===== src/rtl/badger_rx_drain_if.sv =====
// badger_rx_drain_if: 32-bit frame stream carried from the RX drain to the
// fabric packet consumer.
//
// Signals:
//   m_data  [31:0] frame word, byte 0 in bits [7:0]
//   m_keep  [3:0]  valid-byte mask, contiguous from bit 0
//   m_last         final word of the frame
//   m_valid        word is presented
//   m_ready        consumer accepts
//
// Handshake: a word transfers on every rising clock edge where m_valid and
// m_ready are both 1. Once m_valid is raised, m_data/m_keep/m_last stay
// stable and m_valid stays high until that transfer; m_valid may not depend
// combinationally on m_ready.
//
// Modports: master = producer (badger_rx_drain), slave = consumer.
interface badger_rx_drain_if;
  logic [31:0] m_data;
  logic [3:0]  m_keep;
  logic        m_last;
  logic        m_valid;
  logic        m_ready;

  modport master (output m_data, output m_keep, output m_last,
                  output m_valid, input m_ready);
  modport slave  (input m_data, input m_keep, input m_last,
                  input m_valid, output m_ready);
endinterface


===== src/rtl/badger_rx_drain.sv =====
// badger_rx_drain: hardware client of the Badger host RX buffer. Polls the RX
// status word, reads the pending frame word-by-word through the
// index/strobe/data path, streams it out and releases the host bank.
//
// Ports:
//   sysClk, sysReset   clock, asynchronous active-high reset
//   enable             1 = poll and drain; 0 = finish current frame, then idle
//   sysRxStatus[31:0]  host RX status, bit 0 = bank holds a frame
//   sysRxData[31:0]    buffer read data, valid two cycles after a data strobe
//   sysGPIO_OUT[31:0]  index / release command word (held between strobes)
//   sysRxDataStrobe    one-cycle pulse, loads index from sysGPIO_OUT
//   sysRxStrobe        one-cycle pulse, with sysGPIO_OUT=2 releases the bank
//   stream             frame stream (badger_rx_drain_if.master)
//   oversize           one-cycle pulse when a frame is dropped for bad length
//   fsm_state[2:0]     current controller state, for observation
//
// Optional build macro BADGER_RX_DRAIN_STATS_EN adds stats_clear (in) and
// frame_count[15:0] / drop_count[15:0] (out), saturating counters.
//
// Word 0 of the bank is the header, length in bytes in bits [LEN_MSB:0];
// payload words sit at indices 1..ceil(len/4).
module badger_rx_drain #(
  parameter int INDEX_WIDTH   = 9,
  parameter int LEN_MSB       = 10,
  parameter int SETTLE_CYCLES = 8
) (
  input  logic              sysClk,
  input  logic              sysReset,
  input  logic              enable,
  input  logic [31:0]       sysRxStatus,
  input  logic [31:0]       sysRxData,
  output logic [31:0]       sysGPIO_OUT,
  output logic              sysRxDataStrobe,
  output logic              sysRxStrobe,
  badger_rx_drain_if.master stream,
  output logic              oversize,
  output logic [2:0]        fsm_state
`ifdef BADGER_RX_DRAIN_STATS_EN
  ,
  input  logic              stats_clear,
  output logic [15:0]       frame_count,
  output logic [15:0]       drop_count
`endif
);

  localparam int LW = LEN_MSB + 1;
  localparam int SW = $clog2(SETTLE_CYCLES + 1);

  typedef enum logic [2:0] {
    S_IDLE     = 3'd0,
    S_HDR      = 3'd1,
    S_HDR_WAIT = 3'd2,
    S_RD       = 3'd3,
    S_RD_WAIT  = 3'd4,
    S_OUT      = 3'd5,
    S_RELEASE  = 3'd6,
    S_SETTLE   = 3'd7
  } state_t;

  state_t                 state, state_next;
  logic                   wait_cnt;
  logic [SW-1:0]          settle_cnt;
  logic [INDEX_WIDTH-1:0] idx;
  logic [INDEX_WIDTH-1:0] nwords;
  logic [1:0]             len_mod;
  logic                   dropped;
  logic [31:0]            data_q;
  logic [3:0]             keep_q;
  logic                   last_q;
  logic [3:0]             last_keep;

  // Header decode, evaluated against the live read data in HDR_WAIT.
  logic [LW-1:0]          hdr_len;
  logic [LW:0]            hdr_words;
  logic                   hdr_bad;
  logic                   settle_done;
  logic                   status_unused;

  assign hdr_len     = sysRxData[LEN_MSB:0];
  assign hdr_words   = ({1'b0, hdr_len} + (LW+1)'(3)) >> 2;
  assign hdr_bad     = (hdr_len == '0) ||
                       (hdr_words > (LW+1)'((2 ** INDEX_WIDTH) - 1));
  assign settle_done = (settle_cnt == SW'(SETTLE_CYCLES - 1));
  assign status_unused = ^sysRxStatus[31:1];

  always_comb begin
    case (len_mod)
      2'd1:    last_keep = 4'b0001;
      2'd2:    last_keep = 4'b0011;
      2'd3:    last_keep = 4'b0111;
      default: last_keep = 4'b1111;
    endcase
  end

  // State register
  always_ff @(posedge sysClk or posedge sysReset) begin
    if (sysReset) state <= S_IDLE;
    else          state <= state_next;
  end

  // Next-state logic. Each wait state lasts two cycles (wait_cnt 0 then 1),
  // so the read data is captured on the second cycle after the strobe.
  always_comb begin
    state_next = state;
    case (state)
      S_IDLE:     if (enable && sysRxStatus[0]) state_next = S_HDR;
      S_HDR:      state_next = S_HDR_WAIT;
      S_HDR_WAIT: if (wait_cnt) state_next = hdr_bad ? S_RELEASE : S_RD;
      S_RD:       state_next = S_RD_WAIT;
      S_RD_WAIT:  if (wait_cnt) state_next = S_OUT;
      S_OUT:      if (stream.m_ready) state_next = last_q ? S_RELEASE : S_RD;
      S_RELEASE:  state_next = S_SETTLE;
      S_SETTLE:   if (settle_done) state_next = S_IDLE;
      default:    state_next = S_IDLE;
    endcase
  end

  // Output decode: strobes and valid are pure functions of state.
  always_comb begin
    sysRxDataStrobe = 1'b0;
    sysRxStrobe     = 1'b0;
    stream.m_valid  = 1'b0;
    case (state)
      S_HDR, S_RD: sysRxDataStrobe = 1'b1;
      S_RELEASE:   sysRxStrobe     = 1'b1;
      S_OUT:       stream.m_valid  = 1'b1;
      default:     ;
    endcase
  end

  assign stream.m_data = data_q;
  assign stream.m_keep = keep_q;
  assign stream.m_last = last_q;
  assign fsm_state     = state;

  // Datapath. sysGPIO_OUT is loaded on the edge that enters a strobe state,
  // so the command word is already stable while the strobe is high.
  always_ff @(posedge sysClk or posedge sysReset) begin
    if (sysReset) begin
      wait_cnt    <= 1'b0;
      settle_cnt  <= '0;
      idx         <= '0;
      nwords      <= '0;
      len_mod     <= '0;
      dropped     <= 1'b0;
      data_q      <= '0;
      keep_q      <= '0;
      last_q      <= 1'b0;
      sysGPIO_OUT <= '0;
      oversize    <= 1'b0;
    end else begin
      wait_cnt   <= (state == S_HDR_WAIT || state == S_RD_WAIT) ? ~wait_cnt : 1'b0;
      settle_cnt <= (state == S_SETTLE) ? settle_cnt + SW'(1) : '0;
      oversize   <= 1'b0;
      case (state)
        S_IDLE: if (state_next == S_HDR) sysGPIO_OUT <= '0;
        S_HDR_WAIT: if (wait_cnt) begin
          len_mod  <= hdr_len[1:0];
          nwords   <= hdr_words[INDEX_WIDTH-1:0];
          dropped  <= hdr_bad;
          oversize <= hdr_bad;
          if (hdr_bad) begin
            sysGPIO_OUT <= 32'h2;
          end else begin
            idx         <= INDEX_WIDTH'(1);
            sysGPIO_OUT <= 32'h1;
          end
        end
        S_RD_WAIT: if (wait_cnt) begin
          data_q <= sysRxData;
          last_q <= (idx == nwords);
          keep_q <= (idx == nwords) ? last_keep : 4'b1111;
        end
        S_OUT: if (stream.m_ready) begin
          if (last_q) begin
            sysGPIO_OUT <= 32'h2;
          end else begin
            idx         <= idx + INDEX_WIDTH'(1);
            sysGPIO_OUT <= 32'(idx + INDEX_WIDTH'(1));
          end
        end
        default: ;
      endcase
    end
  end

`ifdef BADGER_RX_DRAIN_STATS_EN
  always_ff @(posedge sysClk or posedge sysReset) begin
    if (sysReset) begin
      frame_count <= '0;
      drop_count  <= '0;
    end else if (stats_clear) begin
      frame_count <= '0;
      drop_count  <= '0;
    end else begin
      if (state == S_RELEASE && !dropped && frame_count != 16'hFFFF)
        frame_count <= frame_count + 16'd1;
      if (oversize && drop_count != 16'hFFFF)
        drop_count <= drop_count + 16'd1;
    end
  end
`endif

endmodule


===== src/flat_wrapper.sv =====
// flat-port wrapper written by rule: the top's interface ports become plain ports
module badger_rx_drain_flat 
#(
  parameter int INDEX_WIDTH   = 9,
  parameter int LEN_MSB       = 10,
  parameter int SETTLE_CYCLES = 8
)
  (sysClk, sysReset, enable, sysRxStatus, sysRxData, sysGPIO_OUT, sysRxDataStrobe, sysRxStrobe, oversize, fsm_state, stream_m_data, stream_m_keep, stream_m_last, stream_m_valid, stream_m_ready);
  badger_rx_drain_if stream_i ();
  input  logic sysClk;
  input  logic sysReset;
  input  logic enable;
  input  logic [31:0] sysRxStatus;
  input  logic [31:0] sysRxData;
  output logic [31:0] sysGPIO_OUT;
  output logic sysRxDataStrobe;
  output logic sysRxStrobe;
  output logic oversize;
  output logic [2:0] fsm_state;
  output wire logic [$bits(stream_i.m_data)-1:0] stream_m_data;
  output wire logic [$bits(stream_i.m_keep)-1:0] stream_m_keep;
  output wire logic [$bits(stream_i.m_last)-1:0] stream_m_last;
  output wire logic [$bits(stream_i.m_valid)-1:0] stream_m_valid;
  input wire logic [$bits(stream_i.m_ready)-1:0] stream_m_ready;
  assign stream_m_data = stream_i.m_data;
  assign stream_m_keep = stream_i.m_keep;
  assign stream_m_last = stream_i.m_last;
  assign stream_m_valid = stream_i.m_valid;
  assign stream_i.m_ready = stream_m_ready;
  badger_rx_drain #(.INDEX_WIDTH(INDEX_WIDTH), .LEN_MSB(LEN_MSB), .SETTLE_CYCLES(SETTLE_CYCLES)) u_core (.sysClk(sysClk), .sysReset(sysReset), .enable(enable), .sysRxStatus(sysRxStatus), .sysRxData(sysRxData), .sysGPIO_OUT(sysGPIO_OUT), .sysRxDataStrobe(sysRxDataStrobe), .sysRxStrobe(sysRxStrobe), .stream(stream_i), .oversize(oversize), .fsm_state(fsm_state));
endmodule

===== config.mk =====
export PLATFORM = ihp-sg13g2
export DESIGN_NAME = badger_rx_drain_flat
export DESIGN_NICKNAME = d
export VERILOG_FILES = /design/src/rtl/badger_rx_drain_if.sv /design/src/rtl/badger_rx_drain.sv /design/src/flat_wrapper.sv
export SDC_FILE = /design/constraint.sdc
export NUM_CORES = 1
export LEC_CHECK = 0
export BUFFER_PORTS_ARGS = -buffer_cell sg13g2_buf_2
export CAP_MARGIN = 20
export CORE_MARGIN = 22
export CORE_UTILIZATION = 55
export DETAILED_ROUTE_END_ITERATION = 12
export PLACE_DENSITY = 0.95
export SLEW_MARGIN = 5
export SYNTH_ARGS = -nofsm -noshare
export SYNTH_HDL_FRONTEND = slang
export SYNTH_SLANG_ARGS = --single-unit

===== constraint.sdc =====
create_clock -name sysClk -period 3.1 [get_ports sysClk]
set_input_delay 0.62 -clock sysClk [delete_from_list [all_inputs] [get_ports sysClk]]
set_output_delay 0.62 -clock sysClk [all_outputs]
set_load 0.02 [all_outputs]

==> reports/results.ini, run 1 <==
[run_status]
status = finished, violations left
violations = max-fanout violations

[drt]
wl_metal3_mm = 5.22
routed.top_layer = Metal5
wl_metal2_mm = 7.25
vias = 2744
metal4_length_microns = 456
routed_wl_mm = 12.9
viasPerCell = 5.86
drc = 0
wire_per_inst_microns = 27.6
drtPass1Iterations = 4
ant_nets = 0
drt_iter0_markers = 206

[power_and_ir_drop]
ir_drop_mv = 4.60
power_leakage_nw = 314
p_sw_share_pct = 26.0
pwr-share-clk_pct = 17.4
powerDensity_nw_per_um2 = 463
pwr-share-comb_pct = 26.9
pwr-share-seq_pct = 55.7
internal_power_w = 0.00272
power_w = 0.00367
p_switching_w = 0.000954

[yosys]
synthXorXnorAreaFrac_pct = 6.69
synth_compound_area_share_pct = 8.17
synthFlopType = dfrbpq_1
ys_seq_area_share_pct = 55.3
synth_area_leader_cell = dfrbpq_1
synth_simple_gate_area_share_pct = 13.5
syn_area_sq_um = 6730
yosysMostFrequentCell = dfrbpq_1
synth_area_leaders = dfrbpq_1 55%, mux2_1 9.4%, xor2_1 3.5%, xnor2_1 3.2%, o21ai_1 3.0%
synthMuxAreaShare_pct = 9.44
ys_warn_count = 1
syn_inst = 347
ys_ff_latch = 76
netlist.area_leader.share_pct = 55.3
ys_types = 36
synth_common_cells = 76 x dfrbpq_1, 35 x mux2_1, 25 x buf_1
synth_comb_area_leader = simple AND/OR/NAND/NOR gates
avgSynthCellArea_sq_um = 19.4

[finish]
area_delta_synth_final_pct = 18.0
nets = 534
drive_gt1_share_pct = 24.4
utilization_pct = 65.6
fillers = 586
design_area_sq_um = 7940
n_antenna_cell = 0

[sta]
fin_worst_skew_ns = 0.00303
period_share_pct = 56.8
setup_viol = 0
timing.final.ws_setup_ns = 1.34
tns_ns = 0
max_freq_ghz = 0.568
rsz0062_at_grt = false
slew_headroom_pct = 81.1
hold_viol = 0
worstMarginPinSlew_ns = 0.474
final-max-slew-violation-count = 0
fanout_violations = 1
min_period_ns = 1.76

[clocking]
numCtsBuffers = 17
clk_pin_slew_ns = 0.03
htree_levels = 4
ctsResizeCount = 0
ctsRootBufferMaster = buf_4
worstSkewPairLatency_ns = 0.33
cts_hold_buf = 0
post-cts-setup-buffer-count = 0
cts_tree = done
cts_buffer_depth = 2
clkSinkCount = 76

[floorplanning]
dieWidth_microns = 155
die_area_sq_um = 23900
start_util_pct = 55.6
floorplan.die.height_microns = 155
io_pins = 144
row_count = 29
tap-cell-count = 0
core_sq_um = 12100

[grt]
track_usage_pct = 7.43
grt_pass1_wl_mm = 19.6
grt_antenna_before_repair = 0
grt_pass1_vias = 2881
grt_max_degree = 17
overflow = 0

[hold_path]
hold-path-endpoint = u_core.sysGPIO_OUT[8]
holdPathStages = 2
min_path_type = flip-flop to flip-flop
worstHoldStart = u_core.sysGPIO_OUT[8]

[setup_path]
path_max_fanout = 8
r2r-end = u_core.sysGPIO_OUT[5]
startpoint_type = flip-flop
arrival_ns = 1.14
rr_startpoint = u_core.fsm_state[1]
r2r_setup_slack_ns = 1.48
required_ns = 2.48
endpoint_kind = output pin
crit_type = flip-flop to output pin
r2r_cells = 7

[place]
placed_area_sq_um = 7520
port_buffers = 90
place_congestion = 0.559
place_ws_ns = 1.27
dp_hpwl_mm = 10.3

[run]
maxCapViolations = 0

[critical path: stages (launching register included)]
cell and delay, ns:
dfrbpq_1 0.20, buf_1 0.18, nor2b_1 0.21, and2_1 0.12, buf_2 0.10
[flip-flops by register name (all words and copies together), names as in the netlist]
| register | flops |
|---|---|
| u_core.oversize | 1 |
| u_core.wait_cnt | 1 |
| u_core.len_mod | 2 |
| u_core.sysGPIO_OUT | 10 |
| u_core.stream.m_keep | 4 |
| u_core.nwords | 9 |
| u_core.stream.m_last | 1 |
| u_core.fsm_state | 3 |
| u_core.stream.m_data | 32 |
| u_core.idx | 9 |
| u_core.settle_cnt | 4 |
[placed cells by master, fill, tap and decap left out, drive strengths merged, types with 7 or more instances in the layout]
| cell | Yosys | routed |
|---|---|---|
| dfrbpq | 76 | 76 |
| mux2 | 35 | 35 |
| a21o | 7 | 7 |
| o21ai | 22 | 22 |
| nor2 | 15 | 15 |
| inv | 13 | 17 |
| xnor2 | 15 | 15 |
| tielo | 1 | 22 |
| a21oi | 15 | 15 |
| and2 | 8 | 8 |
| nand3 | 8 | 8 |
| buf | 39 | 135 |
| xor2 | 16 | 16 |
| nor2b | 8 | 8 |
| nand2 | 25 | 25 |
[power groups by stage]
stage,combinational [W],sequential (W),clock [W]
final,0.000989,0.00205,0.000638
after CTS,0.00100,0.00205,0.000650
after floorplan,0.000561,0.00216,0
after global placement,0.000960,0.00204,0
after global routing,0.00108,0.00208,0.000688
after detailed placement,0.000997,0.00206,0
[worst max path at each step]
stage                     cells past startpoint             endpoint                 from  slack (ns)
after floorplan                               1  u_core.fsm_state[0]             sysReset        0.95
after global placement                        6        u_core.idx[0]         sysRxData[5]        1.31
after detailed placement                      6        u_core.idx[2]         sysRxData[5]        1.27
after CTS                                     4          sysRxStrobe  u_core.fsm_state[1]        1.33
after global routing                          4          sysRxStrobe  u_core.fsm_state[1]        1.24
final                                         4          sysRxStrobe  u_core.fsm_state[1]        1.34
[metal layers]
metal   vias to the layer above  global-route usage [%]
Metal1                     1451                       -
Metal2                     1211                    19.9
Metal3                       80                    10.8
Metal4                        2                   0.193
Metal5                        -                       0
[cells by family after synthesis]
logic type | count (synthesis)
flip-flops | 76
AO/OA/AOI/OAI | 54
buffers and inverters | 52
other | 1
AND/OR/NAND/NOR | 98
XOR/XNOR | 31
multiplexers | 35
[cell type report]
cell class / count / area, sq um / area share, %
multi-input combinational: 218 / 2540 / 32.0
tie: 22 / 160 / 2.01
timing repair buffer: 118 / 1020 / 12.8
clock inverter: 4 / 21.8 / 0.274
inverter: 13 / 78.0 / 0.983
clock buffer: 17 / 392 / 4.94
sequential: 76 / 3720 / 46.9
[per-stage QoR]
step / cells / hold WS [ns]
2_1_floorplan: 368 / 0.247
3_3_place_gp: 447 / 0.261
3_5_place_dp: 447 / 0.286
4_1_cts: 468 / 0.296
5_1_grt: 468 / 0.308
6_report: 468 / 0.295
Power figures use the tool's default switching activity.
==> run 2, diff against run 1 <==
Settings changed: CORE_UTILIZATION 55 to 51, PLACE_DENSITY 0.95 to 0.92.
Clock period 3.1 ns to 1.8 ns, I/O delays scaled along.
==> run 2 against run 1 <==
Worst setup slack worse by 0.96 ns. Highest routed layer is now Metal4. Combinational power up 73%. Final cell count up 1.3%. The run still ends with max-fanout violations unresolved. Non-clock buffer count up 6. Die area up 5.6%. Sequential power up 72%. Register-to-register slack worse by 1.1 ns. Clock power up 72%. Hold slack worse by 0.075 ns. First-iteration DRC count down 14%.
==> reports/results.ini, run 2 (synthesis results as in run 1) <==
[run_status]
status = finished, violations left
violations = max-fanout violations

[floorplanning]
row_count = 30
tap-cell-count = 0
dieWidth_microns = 159
start_util_pct = 51.7
die_area_sq_um = 25200
io_pins = 144
floorplan.die.height_microns = 159
core_sq_um = 13000

[grt]
grt_antenna_before_repair = 0
grt_pass1_wl_mm = 19.8
overflow = 0
grt_max_degree = 17
grt_pass1_vias = 2927
track_usage_pct = 6.94

[sta]
max_freq_ghz = 0.704
fanout_violations = 1
hold_viol = 0
rsz0062_at_grt = false
fin_worst_skew_ns = 0.00484
worstMarginPinSlew_ns = 0.347
setup_viol = 0
slew_headroom_pct = 86.1
period_share_pct = 78.9
min_period_ns = 1.42
final-max-slew-violation-count = 0
tns_ns = 0

[drt]
metal4_length_microns = 275
wl_metal2_mm = 7.19
wl_metal3_mm = 5.33
wire_per_inst_microns = 27.0
drtPass1Iterations = 4
viasPerCell = 5.81
drc = 0
vias = 2755
ant_nets = 0
drt_iter0_markers = 177
routed_wl_mm = 12.8

[power_and_ir_drop]
ir_drop_mv = 12.3
power_w = 0.00633
power_leakage_nw = 365
powerDensity_nw_per_um2 = 793

[setup_path]
startpoint_type = flip-flop
rr_startpoint = u_core.fsm_state[2]
required_ns = 2.01
arrival_ns = 1.63
path_max_fanout = 8
crit_type = flip-flop to flip-flop
endpoint_kind = flip-flop
critPathLaunch = u_core.fsm_state[2]
cp-endpoint = u_core.stream.m_data[10]
r2r_setup_slack_ns = 0.38
r2r-end = u_core.stream.m_data[10]
r2r_cells = 5

[place]
dp_hpwl_mm = 10.4
place_congestion = 0.558
port_buffers = 90

[clocking]
ctsRootBufferMaster = buf_4
ctsResizeCount = 0
clk_pin_slew_ns = 0.03
worstSkewPairLatency_ns = 0.33
cts_tree = done
cts_buffer_depth = 2
post-cts-setup-buffer-count = 0
cts_hold_buf = 0
clkSinkCount = 76
numCtsBuffers = 17
htree_levels = 4

[finish]
nets = 540
area_delta_synth_final_pct = 18.7
final_cell_mix = 91 x buf_2, 76 x dfrbpq_1, 35 x mux2_1, 33 x buf_1, 24 x nand2_1
largest_reg_flops = 32
fillers = 658
n_antenna_cell = 0
drive_gt1_share_pct = 24.5
final_common_cell = buf_2

[hold_path]
min_path_type = input pin to flip-flop

[run]
maxCapViolations = 0

[run 2: layer usage]
metal / share of wire [%] / global-route usage [%] / vias up
Metal5: 0 / 0 / -
Metal4: 2.1 / 0.161 / 0
Metal3: 42 / 10.5 / 55
Metal2: 56 / 18.1 / 1242
Metal1: - / - / 1458
[run 2: worst max-delay path, stage by stage (launching register included)]
cell      delay [ns]
dfrbpq_1        0.24
inv_1           0.12
nor4_1          0.21
buf_1           0.25
buf_1           0.26
mux2_1          0.21
[run 2: final cells by class]
| type | count | area, sq um | area share [%] |
|---|---|---|---|
| clock buffer | 17 | 392 | 4.91 |
| inverter | 13 | 79.8 | 1.00 |
| clock inverter | 4 | 21.8 | 0.273 |
| timing repair buffer | 124 | 1070 | 13.3 |
| multi-input combinational | 218 | 2540 | 31.8 |
| tie | 22 | 160 | 2.00 |
| sequential | 76 | 3720 | 46.6 |
[run 2: worst min-delay path by stage]
| stage | startpoint | endpoint | cells after the start |
|---|---|---|---|
| global placement | u_core.wait_cnt | u_core.wait_cnt | 1 |
| floorplan | u_core.wait_cnt | u_core.wait_cnt | 1 |
| global route | sysRxData[24] | u_core.stream.m_data[24] | 2 |
| finish | sysRxData[15] | u_core.stream.m_data[15] | 2 |
| CTS | sysRxData[15] | u_core.stream.m_data[15] | 2 |
| detailed placement | u_core.wait_cnt | u_core.wait_cnt | 1 |
[run 2: per-stage QoR]
step                instances  cell area, sq um  setup slack [ns]  utilization, %  hold WS (ns)
detailed placement        453              7570             0.219            58.2         0.260
finish                    474              7980             0.380            61.4         0.219
floorplan                 368              6880             0.539               -         0.247
CTS                       474              7980             0.386            61.4         0.206
global route              474              7980             0.246            61.4         0.195
global placement          453              7570             0.249            58.2         0.260
[run 2: power by group]
| group | total (W) | switching [W] | internal (W) |
|---|---|---|---|
| Combinational | 0.00171 | 0.000902 | 0.000804 |
| Clock | 0.00110 | 0.000427 | 0.000675 |
| Sequential | 0.00352 | 0.000314 | 0.00321 |
| Total | 0.00633 | 0.00164 | 0.00469 |
==> run 3, diff against run 2 <==
Settings changed: CORE_UTILIZATION 51 to 46, PLACE_DENSITY 0.92 to 0.88.
Clock period 1.8 ns to 1.3 ns, I/O delays scaled along.
==> run 3 against run 2 <==
The flow still finishes with violations (max-fanout violations). Sequential power up 38%. Clock skew fell by 0.00078 ns. Clock power grew 38%. Worst setup slack got worse by 0.32 ns. Final cell count up 4.6%. Hold slack lost 0.097 ns. Utilization is 3.0 points lower. Die area grew 7.8%. Critical endpoint is now sysRxDataStrobe.
==> reports/results.ini, run 3 (synthesis results as in run 1) <==
[run_status]
status = finished, violations left
violations = max-fanout violations

[clocking]
htree_levels = 4
clk_pin_slew_ns = 0.03
worstSkewPairLatency_ns = 0.33
cts_buffer_depth = 2
cts_hold_buf = 0
cts_tree = done
ctsRootBufferMaster = buf_4
numCtsBuffers = 17
clkSinkCount = 76

[drt]
viasPerCell = 5.81
drc = 0
drt_iter0_markers = 105
routed_wl_mm = 13.5
ant_nets = 0
drtPass1Iterations = 4
wire_per_inst_microns = 27.2
vias = 2883

[finish]
area_delta_synth_final_pct = 22.4
nets = 562
final_common_cell = buf_2
final_cell_mix = 97 x buf_2, 74 x dfrbpq_1, 43 x buf_1, 35 x mux2_1, 24 x nand2_1
drive_gt1_share_pct = 26.8
largest_reg_flops = 32
n_antenna_cell = 0
fillers = 734
utilization_pct = 58.3

[power_and_ir_drop]
internal_power_w = 0.00658
pwr-share-comb_pct = 28.3
p_switching_w = 0.00232
p_sw_share_pct = 26.1
power_leakage_nw = 424
pwr-share-clk_pct = 17.1
pwr-share-seq_pct = 54.6
ir_drop_mv = 9.44
powerDensity_nw_per_um2 = 1080

[floorplanning]
io_pins = 144
row_count = 31
tap-cell-count = 0
floorplan.die.height_microns = 165
die_area_sq_um = 27200
core_sq_um = 14100
start_util_pct = 47.7
dieWidth_microns = 165

[grt]
grt_pass1_wl_mm = 20.3
grtUsagemetal2_pct = 16.8
use_metal3_pct = 10.7
overflow = 0
top_usage_layer = Metal2
grt_antenna_before_repair = 0
grtUsagemetal4_pct = 0.205
grt_pass1_vias = 3025
grt_max_degree = 17
track_usage_pct = 6.74

[place]
port_buffers = 90
place_congestion = 0.588
dp_hpwl_mm = 10.8
place_ws_ns = -0.0200

[sta]
timing.final.ws_setup_ns = 0.0563
rsz0062_at_grt = true
fin_worst_skew_ns = 0.00406
worstMarginPinSlew_ns = 0.219
hold_viol = 0
slew_headroom_pct = 91.3
setup_viol = 0
min_period_ns = 1.24
tns_ns = 0
final-max-slew-violation-count = 0
period_share_pct = 95.7
max_freq_ghz = 0.804
fanout_violations = 1

[setup_path]
arrival_ns = 0.98
path_max_fanout = 8
crit_type = flip-flop to output pin
required_ns = 1.04
startpoint_type = flip-flop
endpoint_kind = output pin

[hold_path]
min_path_type = input pin to flip-flop

[run]
maxCapViolations = 0

[run 3: cell count changes in the layout (fill, tap and decap cells not counted)]
cell and delta:
nor2b_1 -2, nor2b_2 +2, nor4_2 +1, dfrbpq_1 -2, buf_4 +4, dfrbpq_2 +2, buf_1 +10, buf_2 +6
buf_8 +2, nor4_1 -1
[run 3: final cells by class]
class / count / area (sq um) / area share [%]
flip-flops and latches: 76 / 3730 / 45.2
multi-input cells: 218 / 2560 / 31.1
repair buffers: 146 / 1300 / 15.7
clock buffers: 17 / 392 / 4.76
tie cells: 22 / 160 / 1.94
inverters: 13 / 79.8 / 0.969
clock inverters: 4 / 21.8 / 0.264
[run 3: power by group through the flow]
stage                     logic, W  clock network, W  registers, W
after floorplan            0.00134                 0       0.00514
after global placement     0.00240                 0       0.00485
after detailed placement   0.00248                 0       0.00488
after CTS                  0.00252           0.00155       0.00487
after global routing       0.00273           0.00164       0.00495
final                      0.00252           0.00152       0.00487
[run 3: per-stage QoR]
step	cell area, sq um	cells	hold WS [ns]	power (W)
2_1_floorplan	6880	368	0.247	0.00648
6_report	8240	496	0.122	0.00891
4_1_cts	8200	495	0.109	0.00894
3_3_place_gp	7770	474	0.261	0.00725
5_1_grt	8240	496	0.0964	0.00933
3_5_place_dp	7770	474	0.276	0.00736
[run 3: what timing repair did]
action	in CTS	in global routing
setup buffers	0	1
resized for setup	5	4
setup endpoints to repair	3	25
[run 3: worst max-delay path, stage by stage, from the launching register on]
cell      delay [ns]
dfrbpq_2        0.23
buf_8           0.10
buf_4           0.11
nor2b_2         0.11
buf_2           0.11
[run 3: layer usage]
layer | vias to the layer above | part of all wire, % | wire (microns)
Metal5 | - | 0 | 0
Metal4 | 0 | 3.0 | 409
Metal3 | 68 | 44 | 5980
Metal2 | 1305 | 53 | 7100
Metal1 | 1510 | - | -
[run 3: worst paths after layout]
| path | to | depth (start not counted) | start | slack, ns |
|---|---|---|---|---|
| max | sysRxDataStrobe | 4 | u_core.fsm_state[0] | 0.06 |
| min reg2reg | u_core.sysGPIO_OUT[8] | 2 | u_core.sysGPIO_OUT[8] | 0.29 |
| max in group asynchronous | u_core.stream.m_data[27] | 4 | sysReset | 0.73 |
| max reg2reg | u_core.nwords[3] | 6 | u_core.fsm_state[2] | 0.09 |
| min | u_core.stream.m_data[21] | 2 | sysRxData[21] | 0.12 |
| min in group asynchronous | u_core.idx[8] | 2 | sysReset | 0.20 |
